==> config.mk <==
export PLATFORM = asap7
export DESIGN_NAME = dmem_lsu
export DESIGN_NICKNAME = d
export VERILOG_FILES = /design/src/rtl/lsu_pkg.sv /design/src/rtl/store_merge.sv /design/src/rtl/dmem_lsu.sv
export SDC_FILE = /design/constraint.sdc
export NUM_CORES = 1
export LEC_CHECK = 0
export ABC_CLOCK_PERIOD_IN_PS = 261
export BUFFER_PORTS_ARGS = -buffer_cell BUFx2_ASAP7_75t_R
export CAP_MARGIN = 20
export CORE_MARGIN = 2
export CORE_UTILIZATION = 49
export CORNER = TC
export CTS_BUF_LIST = BUFx8_ASAP7_75t_R
export DETAILED_ROUTE_END_ITERATION = 12
export PLACE_DENSITY_LB_ADDON = 0.2
export RECOVER_POWER = 100
export SETUP_SLACK_MARGIN = 30.0
export SLEW_MARGIN = 10
export SYNTH_ARGS = -nofsm -noshare
export SYNTH_HDL_FRONTEND = slang
export SYNTH_SLANG_ARGS = --single-unit
==> constraint.sdc <==
# times in ps, capacitances in fF
create_clock -name clk -period 261 [get_ports clk]
set_clock_uncertainty 10 [all_clocks]
set_input_delay 13.05 -clock clk [delete_from_list [all_inputs] [get_ports clk]]
set_output_delay 13.05 -clock clk [all_outputs]
set_load 1 [all_outputs]
==> src/rtl/lsu_pkg.sv <==
// Shared definitions for the load/store unit: size codes used by both the
// LSU and load_extend, the LSU state encoding, and an alignment helper.
package lsu_pkg;

    // Size codes shared with load_extend (stores only use B, H and W)
    localparam logic [2:0] SZ_B  = 3'b000;
    localparam logic [2:0] SZ_H  = 3'b001;
    localparam logic [2:0] SZ_W  = 3'b010;
    localparam logic [2:0] SZ_BU = 3'b011;
    localparam logic [2:0] SZ_HU = 3'b100;

    typedef enum logic [2:0] {
        ST_IDLE = 3'd0,
        ST_RD   = 3'd1,
        ST_WAIT = 3'd2,
        ST_WR   = 3'd3,
        ST_RESP = 3'd4
    } lsu_state_t;

    // Halfwords must be 2-byte aligned, words 4-byte aligned; bytes always fit.
    function automatic logic is_misaligned(input logic [2:0] sel, input logic [1:0] lo);
        logic mis;
        mis = 1'b0;
        case (sel)
            SZ_H, SZ_HU: mis = lo[0];
            SZ_W:        mis = (lo != 2'b00);
            default:     mis = 1'b0;
        endcase
        return mis;
    endfunction

    // A full-word store needs no read; everything narrower is read-modify-write.
    function automatic logic is_word(input logic [2:0] sel);
        return (sel == SZ_W);
    endfunction

endpackage

==> src/rtl/store_merge.sv <==
// Combinational byte/half insertion of right-aligned store data into an
// existing memory word. The memory has no byte enables, so narrow stores
// are built here from the word read back beforehand.
module store_merge
    import lsu_pkg::*;
(
    input  logic [31:0] old_word,
    input  logic [31:0] wdata,
    input  logic [2:0]  sel,
    input  logic [1:0]  addr_lo,
    output logic [31:0] merged
);

    // Overwrite only the addressed lane(s); all other bits pass through
    always_comb begin
        merged = old_word;
        case (sel)
            SZ_B, SZ_BU: begin
                case (addr_lo)
                    2'd0:    merged[7:0]   = wdata[7:0];
                    2'd1:    merged[15:8]  = wdata[7:0];
                    2'd2:    merged[23:16] = wdata[7:0];
                    default: merged[31:24] = wdata[7:0];
                endcase
            end
            SZ_H, SZ_HU: begin
                if (addr_lo[1]) begin
                    merged[31:16] = wdata[15:0];
                end else begin
                    merged[15:0] = wdata[15:0];
                end
            end
            SZ_W:    merged = wdata;
            default: merged = old_word;
        endcase
    end

endmodule

==> src/rtl/dmem_lsu.sv <==
// Load/store unit between the CPU and a single-port word-wide synchronous
// memory without byte enables. One access at a time; the CPU is stalled
// while an access is in flight. Loads return the raw aligned word plus the
// original byte address so load_extend can select and extend the lane.
module dmem_lsu
    import lsu_pkg::*;
#(
    parameter int MEM_LAT = 1,
    parameter int ADDR_W  = 32
) (
    input  logic              clk,
    input  logic              reset_n,
    input  logic              req_valid,
    input  logic              req_we,
    input  logic [2:0]        req_sel,
    input  logic [ADDR_W-1:0] req_addr,
    input  logic [31:0]       req_wdata,
    output logic              stall,
    output logic              rsp_valid,
    output logic [31:0]       rsp_rdata,
    output logic [ADDR_W-1:0] rsp_addr,
    output logic              misalign,
    output logic [ADDR_W-1:0] mem_addr,
    output logic              mem_re,
    output logic              mem_we,
    output logic [31:0]       mem_wdata,
    input  logic [31:0]       mem_rdata
);

    // Counter reload: WAIT lasts MEM_LAT cycles, the last one latching data
    localparam logic [1:0] CNT_INIT = 2'(MEM_LAT - 1);

    lsu_state_t  state;
    logic [1:0]  cnt;
    logic        cap_we;
    logic [2:0]  cap_sel;
    logic [31:0] cap_wdata;
    logic [31:0] merged_word;
    logic        accept;

    assign accept = (state == ST_IDLE) && req_valid;

    // Combinational so the CPU is already held in the accept cycle
    assign stall = accept || (state == ST_RD) || (state == ST_WAIT) || (state == ST_WR);

    // Merge store data into the word as it arrives from memory
    store_merge u_merge (
        .old_word (mem_rdata),
        .wdata    (cap_wdata),
        .sel      (cap_sel),
        .addr_lo  (rsp_addr[1:0]),
        .merged   (merged_word)
    );

    // Capture the request attributes that steer the rest of the access
    always_ff @(posedge clk) begin
        if (accept) begin
            cap_we    <= req_we;
            cap_sel   <= req_sel;
            cap_wdata <= req_wdata;
        end
    end

    // Access sequencer with registered strobes and response outputs
    always_ff @(posedge clk) begin
        if (!reset_n) begin
            state     <= ST_IDLE;
            cnt       <= 2'd0;
            rsp_valid <= 1'b0;
            misalign  <= 1'b0;
            mem_re    <= 1'b0;
            mem_we    <= 1'b0;
            rsp_rdata <= 32'd0;
            rsp_addr  <= '0;
            mem_addr  <= '0;
            mem_wdata <= 32'd0;
        end else begin
            rsp_valid <= 1'b0;
            misalign  <= 1'b0;
            mem_re    <= 1'b0;
            mem_we    <= 1'b0;
            case (state)
                ST_IDLE: begin
                    if (req_valid) begin
                        rsp_addr <= req_addr;
                        mem_addr <= {req_addr[ADDR_W-1:2], 2'b00};
                        if (is_misaligned(req_sel, req_addr[1:0])) begin
                            // Rejected without touching memory
                            state     <= ST_RESP;
                            rsp_valid <= 1'b1;
                            misalign  <= 1'b1;
                        end else if (req_we && is_word(req_sel)) begin
                            state     <= ST_WR;
                            mem_we    <= 1'b1;
                            mem_wdata <= req_wdata;
                        end else begin
                            state  <= ST_RD;
                            mem_re <= 1'b1;
                        end
                    end
                end
                ST_RD: begin
                    state <= ST_WAIT;
                    cnt   <= CNT_INIT;
                end
                ST_WAIT: begin
                    if (cnt != 2'd0) begin
                        cnt <= cnt - 2'd1;
                    end else begin
                        // Stores keep the pre-merge word visible on rsp_rdata
                        rsp_rdata <= mem_rdata;
                        if (cap_we) begin
                            state     <= ST_WR;
                            mem_we    <= 1'b1;
                            mem_wdata <= merged_word;
                        end else begin
                            state     <= ST_RESP;
                            rsp_valid <= 1'b1;
                        end
                    end
                end
                ST_WR: begin
                    state     <= ST_RESP;
                    rsp_valid <= 1'b1;
                end
                ST_RESP: begin
                    // The CPU still presents the finished instruction here
                    state <= ST_IDLE;
                end
                default: state <= ST_IDLE;
            endcase
        end
    end

endmodule

# Word level (Yosys, flattened, before mapping)
# Index checks and enable logic that the tools add are counted.
[classes]
n_addsub = 1
n_mul = 0
div_mod_pow = 0
order_cmp = 0
n_eq_ne = 18
shift = 0
n_mux = 37
bitwise_logic = 4
reduce_logical = 23
[op_table]
columns = ["operator", "n"]
rows = [
  ["$mux 32", 5],
  ["$pmux 32 s3", 1],
  ["$pmux 32 s2", 1],
  ["$mux 16", 2],
  ["$mux 8", 4],
  ["$eq 3x2->1 const B", 5],
  ["$mux 1", 13],
  ["$mux 3", 4],
  ["$pmux 3 s4", 1],
  ["$reduce_and 2->1", 5],
  ["$eq 3x1->1 const B", 3],
  ["$ne 2x2->1 const B", 4],
  ["$reduce_bool 2->1", 4],
  ["$eq 3x3->1 const B", 2],
  ["$logic_not 3->1", 2],
  ["$reduce_and 6->1", 1],
  ["$reduce_or 2->1", 3],
  ["$mux 2", 2],
  ["$ne 2x1->1 const B", 2],
  ["$not 1->1", 4],
  ["$pmux 1 s2", 2],
  ["$pmux 2 s2", 1],
  ["$reduce_or 4->1", 1],
  ["$logic_or 1x1->1", 3],
  ["7 further kinds", 8],
]
[totals]
regBits = 171
latchBits = 0
ram_bits = 0
rom_bits = 0
inputBits = 103
out_inout_bits = 133
elab_cells = 96
memories = 0

# Logic depth before layout (Yosys ltp)
# Gate-level depths: netlist of run 1.
[logic_depth]
depth_word = 9
ltp_mapped = 8
depth_no_buf = 5

# Hierarchy
# A second synthesis of run 1 with hierarchy kept.
[hier_totals]
hier_cells = 878
area_unflattened_um2 = 110.064
[by_module_without_submodules]
columns = ["mod", "instances", "cells_each", "area_per_inst_um2", "seq_area_each_um2"]
rows = [
  ["dmem_lsu", 1, 760, 96.345, 41.116],
  ["store_merge", 1, 118, 13.720, 0.000],
]

# Worst setup path before layout of run 1
# Ideal clock, no wire load.
[synth_timing]
kind = "register to register"
startpoint = "register state[1]"
endpoint = "register mem_wdata[10]"
setup_time_ps = 20.5
t_arrival_ps = 266.4
path_slack_ps = -35.8
path_stages_with_launch = 9
path_buffers = 3
period_less_slack_ps = 296.8
path_cell_list = "DFFHQNx1 -> BUFx6f -> AND3x1 -> BUFx6f -> NAND2x2 -> OR4x1 -> AOI21x1 -> BUFx3 -> AO32x1"
[synth_via]
elab_chain_cells = 3
[synth_rtl]
columns = ["element", "line_no", "text"]
rows = [
  ["start, declared", "dmem_lsu.sv:33", "lsu_state_t state;"],
  ["start signal, assigned", "dmem_lsu.sv:67", "state <= ST_IDLE;"],
  ["start signal, assigned", "dmem_lsu.sv:89", "state <= ST_RESP;"],
  ["start signal, assigned", "dmem_lsu.sv:93", "state <= ST_WR;"],
  ["$eq 3x2->1 or $logic_not 3->1 (tied branches)", "dmem_lsu.sv:82", "case (state)"],
  ["$ne 2x2->1 (no source line) (tied with other cells)", "n/a", ""],
  ["$reduce_and 6->1 (no source line)", "n/a", ""],
  ["end signal, assigned", "dmem_lsu.sv:95", "mem_wdata <= req_wdata;"],
  ["end signal, assigned", "dmem_lsu.sv:115", "mem_wdata <= merged_word;"],
  ["end, declared", "dmem_lsu.sv:26", "output logic [31:0] mem_wdata,"],
]
# Several ways; a longest one is shown, not always the timed one.
# A chain may end at the register's enable or synchronous reset.

# Worst setup path after layout of run 1
[layout_timing]
startpoint = "register state[0]"
endpoint = "register mem_wdata[4]"
# Same word-level chain as after synthesis.

==> impl_metrics.yaml, run 1 <==
timing:
  finalCritPeriodShare: 1.04
  layout_setup_ws_ps: -10.6
  final_count_of_pins_violating_max_slew: 0
  achievable-frequency_mhz: 3680
  rsz_0062_raised_after_global_routing: "true"
  setup_tns_ps: -255
  tightestPinTransition_ps: 104
  finalSetupViolCount: 37
  final_period_minus_worst_setup_slack_ps: 272
  slew-limit-headroom: 0.675
  report.final.hold_viol_count: 0
setup_path:
  critical_path.max_fanout: 13
  cp.buffers_inverters: 2
  r2r.worst_path.cells: 6
  rr_startpoint: "state[0]"
  r2r_endpoint: "mem_wdata[4]"
  timing.critical_path.from_type: "register"
  worstSetupPathType: "register to register"
  cell_family_with_the_largest_share_of_critical_path_delay: "simple AND/OR/NAND/NOR gates"
  timing.critical_path.arrival_ps: 311
  critical_path.cell_chain: "INVx1, OR5x1, OR2x2, AOI21x1, BUFx6f, AO32x1"
  worst-endpoint-required_ps: 300
  timing.reg2reg.setup_slack_ps: -11
  cpPeakStageDelay_ps: 67
  setup.worst_path.end_class: "register"
  slowest_stage: "DFFHQNx1"
routing:
  dr.pass1.iters: 4
  total_routed_wirelength_mm: 3.05
  initialDrtViolationCount: 248
  vias_per_cell: 6.90
  route.antenna.remaining_nets: 0
  remaining_drc_errors: 0
  wire_length_per_cell_um: 2.24
  vias: 9376
yosys:
  ys_seq_area_frac: 0.405
  netlist_area_um2: 101
  ys_types: 31
  postSynthRegisterBits: 141
  postSynthAreaPerCell_um2: 0.122
  syn-instance-count: 834
  netlist_top_cells_area: "DFFHQNx1 41%, OA211x2 9.5%, OR2x2 6.7%"
  synth_top_area_share: 0.405
  asyncSetResetFlopFracSynth: 0
  yosys_synthesis_warning_count: 1
  synth.largest_area_cell: "DFFHQNx1"
  ys_dominant_reg_cell: "DFFHQNx1"
cts:
  tritoncts: "done"
  worstSkewPairLatency_ps: 63
  clock_tree.root_cell: "BUFx8"
  clk_pin_slew_worst_paths_ps: 16
  cts_made_buffers: 17
  htree_levels: 4
  cts_max_path_buffers: 2
  clock_sinks: 141
worst_hold_path:
  number_of_instances_on_the_worst_hold_path: 4
  hold_path.class: "primary input to register"
  min_from: "req_wdata[30]"
  min_delay_worst_endpoint: "mem_wdata[30]"
pwr:
  comb_power_share: 0.406
  power_frac_clock: 0.217
  switching_share: 0.323
  power.leakage_nw: 136
  cell_internal_pwr_mw: 1.62
  power_per_standard_cell_area_nw_per_um2: 16900
  worst_ir_drop_vdd_mv: 5.74
  finalPower_mw: 2.39
  power.share.sequential: 0.377
  power_switching_mw: 0.773
global_routing:
  grt_start_max_net_pins: 55
  grt_pass1_wl_mm: 4.60
  grt_overflow: 0
  global_route.usage.total: 0.105
  grt_pass1_vias: 8747
cells_and_area:
  utilization_of_the_core_after_routing: 0.705
  nFillCells: 1011
  area.growth.synth_to_final_pct: 39.6
  finish.instance_area_um2: 142
  design.final.nets: 1345
  post_route_cells_drive_above_1_share: 0.570
  antennaDiodeCount: 0
placed_design:
  gp_routability_congestion: 0.582
  placed_area_um2: 120
  dp.final_hpwl_mm: 2.17
  io_buffers: 233
floorplan:
  die_w_um: 18.4
  pin_count: 236
  die_area_um2: 338
  starting_density_of_the_core: 0.505
  placementRows: 52
  die_h_um: 18.4
  core_area_um2: 201
run_status:
  outcome: "finished, violations left"
  violations: "setup timing"
run:
  timing.max_cap.violations: 0
==> cells in the mapped netlist (10+ instances only) <==
library cell and count:
AO221x1 22, AO21x1 67, BUFx2 86, OR2x2 78, OAI21x1 10, AO22x1 16
AO32x1 37, DFFHQNx1 141, INVx1 137, NAND2x1 46, NOR2x1 17, AND3x1 28
AND2x2 21, OA211x2 83
==> per-layer routing <==
metal | wire length (um) | vias to the layer above | track usage
M7 | 0 | - | 0
M6 | 0 | 0 | 0
M5 | 219 | 0 | 0.0497
M4 | 337 | 185 | 0.0368
M3 | 1450 | 714 | 0.211
M2 | 1040 | 4849 | 0.215
M1 | - | 3628 | -
==> placed cells by master (no fill, tap or decap), types with 3 or more instances in the layout <==
cell	count
OA21x2	3
AO21x1	67
INVx2	9
DFFHQNx1	141
NAND2x1	43
AO221x1	22
AND2x2	18
BUFx6f	19
AND4x1	3
OAI21x1	10
BUFx8	20
AO22x1	15
OR3x1	9
NAND2x2	4
AO32x1	37
OR2x2	77
OA211x2	83
INVx1	133
INVx3	5
BUFx3	31
BUFx4f	5
BUFx12f	9
AND3x1	27
OA22x2	3
OR4x1	9
NOR2x1	16
BUFx2	413
==> cell type report <==
type / count / area, um2 / area share
Timing Repair Buffer: 480 / 39.0 / 0.276
Clock buffer: 20 / 3.50 / 0.0247
Multi-Input combinational cell: 463 / 48.0 / 0.339
Sequential cell: 141 / 41.1 / 0.290
Tie cell: 2 / 0.0875 / 0.000618
Clock inverter: 12 / 0.831 / 0.00587
Inverter: 137 / 6.07 / 0.0428
Tap cell: 104 / 3.03 / 0.0214
==> worst reg2reg max path, delay by kind of cell (launching register included) <==
family / cells / stage delay, ps
buffers and inverters: 2 / 47
DFF: 1 / 67
and+or+nand+nor: 2 / 81
AOI/OAI and AO/OA: 2 / 54
==> kinds of logic after synthesis <==
group / share of synthesized area
compound gates: 0.273
xor+xnor: 0.00489
buf+inv: 0.128
flops: 0.405
other cells: 0.000431
simple gates: 0.189
==> per-stage QoR <==
step	setup slack (ps)	hold WS, ps	std cells
final	-10.6	3.48	1359
after global placement	-17.0	29.2	1131
after detailed placement	-20.1	29.5	1131
after global routing	-15.3	0.694	1359
after floorplan	-35.5	11.2	835
after CTS	-1.80	0.721	1356
==> sequential cells by signal (all words and copies together) (netlist names) <==
register	flops
cap_sel	3
rsp_rdata	32
cap_we	1
mem_re	1
mem_wdata	32
rsp_addr	31
cap_wdata	32
misalign	1
state	3
mem_addr	1
mem_we	1
rsp_valid	1
cnt	2
==> worst max path at each step <==
stage	start	end	slack [ps]	cells past startpoint
detailed placement	state[2]	mem_wdata[18]	-20	6
finish	state[0]	mem_wdata[4]	-11	6
CTS	state[2]	mem_wdata[17]	-2	6
global placement	state[2]	mem_wdata[17]	-17	6
global route	state[0]	mem_wdata[22]	-15	6
floorplan	state[1]	mem_wdata[10]	-35	8
==> timing repair <==
item,in CTS,in global routing
setup endpoints to repair,137,140
resized for setup,43,15
endpoints found under the hold margin,133,0
hold buffers,180,0
cloned,5,3
pin swaps,17,7
setup buffers,8,0
==> power groups by stage <==
stage / registers, mW / logic [mW] / clock network (mW)
floorplan: 0.913 / 0.643 / 0
global placement: 0.922 / 0.843 / 0
detailed placement: 0.923 / 0.847 / 0
CTS: 0.902 / 0.952 / 0.525
global route: 0.907 / 1.01 / 0.544
finish: 0.902 / 0.972 / 0.520
No activity file was read; power rests on OpenSTA's default activity.
==> run 2: changes to the inputs <==
--- a/config.mk
+++ b/config.mk
@@ -9,9 +9,8 @@
 export BUFFER_PORTS_ARGS = -buffer_cell BUFx2_ASAP7_75t_R
 export CAP_MARGIN = 20
 export CORE_MARGIN = 2
-export CORE_UTILIZATION = 49
+export CORE_UTILIZATION = 48
 export CORNER = TC
-export CTS_BUF_LIST = BUFx8_ASAP7_75t_R
 export DETAILED_ROUTE_END_ITERATION = 12
 export PLACE_DENSITY_LB_ADDON = 0.2
 export RECOVER_POWER = 100
==> run 2 against run 1 <==
The flow still finishes with violations (setup timing). Sequential cell count unchanged. Global-route usage increased by 0.28 points. Hold slack got worse by 2.3 ps. Critical path depth stayed put. First-iteration DRC count is 0.40% higher. Clock power up 56%. Die area up 1.6%. Power up 20%. Largest power group unchanged.
==> impl_metrics.yaml, run 2 (same netlist as run 1, synthesis figures left out) <==
floorplan:
  placementRows: 53
  die_area_um2: 344
  starting_density_of_the_core: 0.490
  die_h_um: 18.5
  core_area_um2: 207
  die_w_um: 18.5
  pin_count: 236
timing:
  report.final.hold_viol_count: 0
  layout_setup_ws_ps: -27.6
  final_period_minus_worst_setup_slack_ps: 289
  tightestPinTransition_ps: 80.1
  achievable-frequency_mhz: 3460
  finalCritPeriodShare: 1.11
  rsz_0062_raised_after_global_routing: "true"
  slew-limit-headroom: 0.750
  setup_tns_ps: -1738
  final_count_of_pins_violating_max_slew: 0
  hold-worst-slack_ps: 1.15
  finalSetupViolCount: 111
routing:
  initialDrtViolationCount: 249
  wire_length_per_cell_um: 2.32
  remaining_drc_errors: 0
  route.antenna.remaining_nets: 0
  dr.pass1.iters: 4
  vias_per_cell: 6.91
  vias: 10600
  total_routed_wirelength_mm: 3.55
setup_path:
  cell_family_with_the_largest_share_of_critical_path_delay: "simple AND/OR/NAND/NOR gates"
  cp.buffers_inverters: 2
  setup.worst_path.end_class: "register"
  worst-endpoint-required_ps: 319
  critical_path.max_fanout: 7
  timing.critical_path.from_type: "register"
  worstSetupPathType: "register to register"
  timing.critical_path.arrival_ps: 347
  slowest_stage: "DFFHQNx1"
  critical_path.cell_chain: "INVx1, OR5x1, OR2x2, AOI21x1, BUFx3, AO32x1"
  cpPeakStageDelay_ps: 69
placed_design:
  place_ws_ps: -33.4
  dp.final_hpwl_mm: 2.13
  gp_routability_congestion: 0.576
  numPlacedInstances: 1130
  placed_area_um2: 120
  io_buffers: 233
cells_and_area:
  design.final.nets: 1515
  fin_cells: 1531
  top_library_cells_by_usage_in_the_layout_fill_and_taps_aside: "538 x BUFx2, 141 x DFFHQNx1, 134 x INVx1"
  utilization_of_the_core_after_routing: 0.781
  final_common_cell: "BUFx2"
  antennaDiodeCount: 0
  largest_registers: "cap_wdata (32), mem_wdata (32), rsp_rdata (32)"
  area.growth.synth_to_final_pct: 59.4
  post_route_cells_drive_above_1_share: 0.644
  finish.instance_area_um2: 162
  nFillCells: 833
worst_hold_path:
  hold_path.class: "primary input to register"
global_routing:
  grt_overflow: 0
  grt_pass1_vias: 9118
  grt_pass1_wl_mm: 4.75
  grt_start_max_net_pins: 52
  global_route.usage.total: 0.108
run:
  timing.max_cap.violations: 0
cts:
  clock_sinks: 141
  cts_made_buffers: 17
  clock_tree.root_cell: "BUFx4"
  cts_max_path_buffers: 2
  clk_pin_slew_worst_paths_ps: 16
  worstSkewPairLatency_ps: 87
  htree_levels: 4
  tritoncts: "done"
pwr:
  worst_ir_drop_vdd_mv: 6.60
  finalPower_mw: 2.88
  power.leakage_nw: 164
  power_per_standard_cell_area_nw_per_um2: 17800
run_status:
  violations: "setup timing"
  outcome: "finished, violations left"
-- run 2: cell types whose count changed in the layout (fill, tap and decap cells not counted), moves of 3 or more --
cell | before | now
BUFx10 | 2 | 19
BUFx12f | 9 | 22
BUFx2 | 413 | 538
BUFx24 | 0 | 5
BUFx3 | 31 | 62
BUFx6f | 19 | 26
BUFx8 | 20 | 0
INVx2 | 9 | 3
INVx3 | 5 | 0
INVx5 | 1 | 4
NAND2x1 | 43 | 19
NAND2x2 | 4 | 28
NOR2x1 | 16 | 5
NOR2x2 | 1 | 12
-- run 2: power breakdown --
part	internal, mW	switching [mW]
registers	0.836	0.0788
clock network	0.526	0.284
logic	0.636	0.518
total	2.00	0.881
-- run 2: area by class of cell --
cell class	instances	area [um2]	area share
clock buffer	27	6.31	0.0390
clock inverter	5	0.525	0.00325
inverter	137	6.04	0.0373
multi-input combinational	463	50.0	0.309
sequential	141	41.1	0.254
tap	106	3.09	0.0191
tie	2	0.0875	0.000541
timing repair buffer	650	54.5	0.337
-- run 2: what timing repair did --
action,in CTS,in global routing
cloned,6,10
setup endpoints to repair,141,141
hold buffers,237,92
pin swaps,28,39
endpoints found under the hold margin,136,75
setup buffers,13,11
resized for setup,69,88
-- run 2: final timing paths --
| check | from | endpoint | slack (ps) | cells after the start |
|---|---|---|---|---|
| setup / recovery | state[2] | mem_wdata[31] | -28 | 6 |
| hold / removal | req_addr[28] | rsp_addr[28] | 1 | 5 |
| setup reg to reg | state[2] | mem_wdata[31] | -28 | 6 |
| hold reg to reg | mem_wdata[13] | mem_wdata[13] | 54 | 2 |
-- run 2: routing by layer --
metal  wire length, um  share of wire  track usage  vias to the layer above
M6                   0              0            0                        0
M2                1120           0.31        0.223                     5484
M5                 238          0.067       0.0420                        0
M4                 451           0.13       0.0413                      221
M3                1740           0.49        0.218                      910
M7                   0              0     0.000658                        -
M1                   -              -            -                     3968
-- run 2: worst min-delay path, stage by stage --
cell and delay (ps):
BUFx2 13, BUFx2 16, BUFx2 16, OR2x2 17
OA211x2 22
==> run 3: changes to the inputs <==
--- a/config.mk
+++ b/config.mk
@@ -5,11 +5,11 @@
 export SDC_FILE = /design/constraint.sdc
 export NUM_CORES = 1
 export LEC_CHECK = 0
-export ABC_CLOCK_PERIOD_IN_PS = 261
+export ABC_CLOCK_PERIOD_IN_PS = 280
 export BUFFER_PORTS_ARGS = -buffer_cell BUFx2_ASAP7_75t_R
 export CAP_MARGIN = 20
 export CORE_MARGIN = 2
-export CORE_UTILIZATION = 48
+export CORE_UTILIZATION = 53
 export CORNER = TC
 export DETAILED_ROUTE_END_ITERATION = 12
 export PLACE_DENSITY_LB_ADDON = 0.2
==> constraint.sdc (replaced) <==
# times in ps, capacitances in fF
create_clock -name clk -period 280 [get_ports clk]
set_clock_uncertainty 10 [all_clocks]
set_input_delay 14 -clock clk [delete_from_list [all_inputs] [get_ports clk]]
set_output_delay 14 -clock clk [all_outputs]
set_load 1 [all_outputs]
==> run 3 against run 2 <==
Critical path type unchanged. Power shrank 13%. Sequential power decreased by 7.0%. Critical path depth stayed put. The flow still finishes with violations (setup timing). Clock power shrank 18%. Sequential cell count did not move. Worst setup slack improved by 27 ps. Combinational power down 13%. Hold slack improved by 1.7 ps. Critical endpoint is now mem_wdata[12]. Global-route usage grew 0.52 points.
==> impl_metrics.yaml, run 3 (same netlist as run 1, synthesis figures left out) <==
timing:
  finalCritPeriodShare: 1.00
  achievable-frequency_mhz: 3560
  final_count_of_pins_violating_max_slew: 0
  finalSetupViolCount: 7
  tightestPinTransition_ps: 108
  setup_tns_ps: -4.30
  slew-limit-headroom: 0.663
  final_period_minus_worst_setup_slack_ps: 281
  report.final.hold_viol_count: 0
  hold-worst-slack_ps: 2.88
  layout_setup_ws_ps: -0.949
  rsz_0062_raised_after_global_routing: "true"
cells_and_area:
  post_route_cells_drive_above_1_share: 0.636
  finish.instance_area_um2: 155
  nFillCells: 757
  area.growth.synth_to_final_pct: 53.2
  largest_registers: "cap_wdata (32), mem_wdata (32), rsp_rdata (32)"
  fin_cells: 1481
  top_library_cells_by_usage_in_the_layout_fill_and_taps_aside: "534 x BUFx2, 139 x DFFHQNx1, 133 x INVx1"
  antennaDiodeCount: 0
  design.final.nets: 1472
  utilization_of_the_core_after_routing: 0.836
  final_common_cell: "BUFx2"
setup_path:
  critical_path.max_fanout: 24
  worstSetupPathType: "register to register"
  cell_family_with_the_largest_share_of_critical_path_delay: "simple AND/OR/NAND/NOR gates"
  cp.buffers_inverters: 1
  critical_path.cell_chain: "AND3x4, NAND2x2, OR4x1, AOI21x1, BUFx6f, AO32x1"
  slowest_stage: "DFFHQNx1"
  cpPeakStageDelay_ps: 63
  timing.critical_path.arrival_ps: 341
  timing.critical_path.from_type: "register"
  worst-endpoint-required_ps: 340
  setup.worst_path.end_class: "register"
routing:
  initialDrtViolationCount: 256
  vias: 10600
  remaining_drc_errors: 0
  vias_per_cell: 7.13
  dr.pass1.iters: 4
  wire_length_per_cell_um: 2.37
  route.antenna.remaining_nets: 0
  total_routed_wirelength_mm: 3.51
global_routing:
  grt_pass1_vias: 9002
  grt_overflow: 0
  global_route.usage.total: 0.113
  grt_pass1_wl_mm: 4.67
  grt_start_max_net_pins: 55
cts:
  cts_max_path_buffers: 2
  clock_sinks: 141
  htree_levels: 4
  tritoncts: "done"
  cts_made_buffers: 17
  worstSkewPairLatency_ps: 84
  clk_pin_slew_worst_paths_ps: 15
  clock_tree.root_cell: "BUFx4"
floorplan:
  die_area_um2: 318
  core_area_um2: 186
  die_w_um: 17.8
  placementRows: 50
  starting_density_of_the_core: 0.546
  die_h_um: 17.8
  pin_count: 236
pwr:
  worst_ir_drop_vdd_mv: 5.98
  power.leakage_nw: 156
  finalPower_mw: 2.51
  power_per_standard_cell_area_nw_per_um2: 16200
placed_design:
  numPlacedInstances: 1110
  gp_routability_congestion: 0.588
  place_ws_ps: -7.19
  dp.final_hpwl_mm: 2.06
  io_buffers: 233
  placed_area_um2: 118
run_status:
  violations: "setup timing"
  outcome: "finished, violations left"
run:
  timing.max_cap.violations: 0
worst_hold_path:
  hold_path.class: "primary input to register"
-- run 3: changes by cell type in the layout (fill, tap and decap cells not counted), sizes merged --
cell and delta:
BUF -46, OR2 +1, AND2 +1
-- run 3: layout make-up --
cell class / count / area, um2 / area share
inverter: 137 / 6.09 / 0.0392
clock inverter: 5 / 0.394 / 0.00253
tap: 100 / 2.92 / 0.0188
multi-input combinational: 465 / 50.2 / 0.323
tie: 2 / 0.0875 / 0.000563
sequential: 141 / 41.1 / 0.265
timing repair buffer: 605 / 49.1 / 0.316
clock buffer: 26 / 5.50 / 0.0354
-- run 3: routing by layer --
| layer | global-route usage | wire (um) |
|---|---|---|
| M4 | 0.0476 | 513 |
| M2 | 0.226 | 1010 |
| M3 | 0.231 | 1750 |
| M7 | 0 | 0 |
| M6 | 0 | 4 |
| M5 | 0.0468 | 231 |
-- run 3: worst register-to-register path, delay by kind of cell, from the launching register on --
family	cells	stage delay (ps)
flip-flops	1	63
AO/OA/AOI/OAI	2	70
buffers and inverters	1	30
AND/OR/NAND/NOR	3	95
-- run 3: worst paths after layout --
kind,from,end,cells past startpoint,slack (ps)
worst min register to register,mem_wdata[15],mem_wdata[15],2,53
worst max-delay path,state[2],mem_wdata[12],6,-0.9
worst max register to register,state[2],mem_wdata[12],6,-0.9
worst min-delay path,req_wdata[13],mem_wdata[13],5,3
-- run 3: power breakdown --
part	switching [mW]	internal, mW
clock network	0.246	0.415
logic	0.470	0.531
registers	0.0699	0.781
-- run 3: timing repair --
action,CTS,global route
hold buffers,232,70
endpoints found under the setup margin,114,119
gates resized for setup,18,108
hold endpoints to repair,137,62
setup buffers,4,15
cloned,4,15
pin swaps,2,38
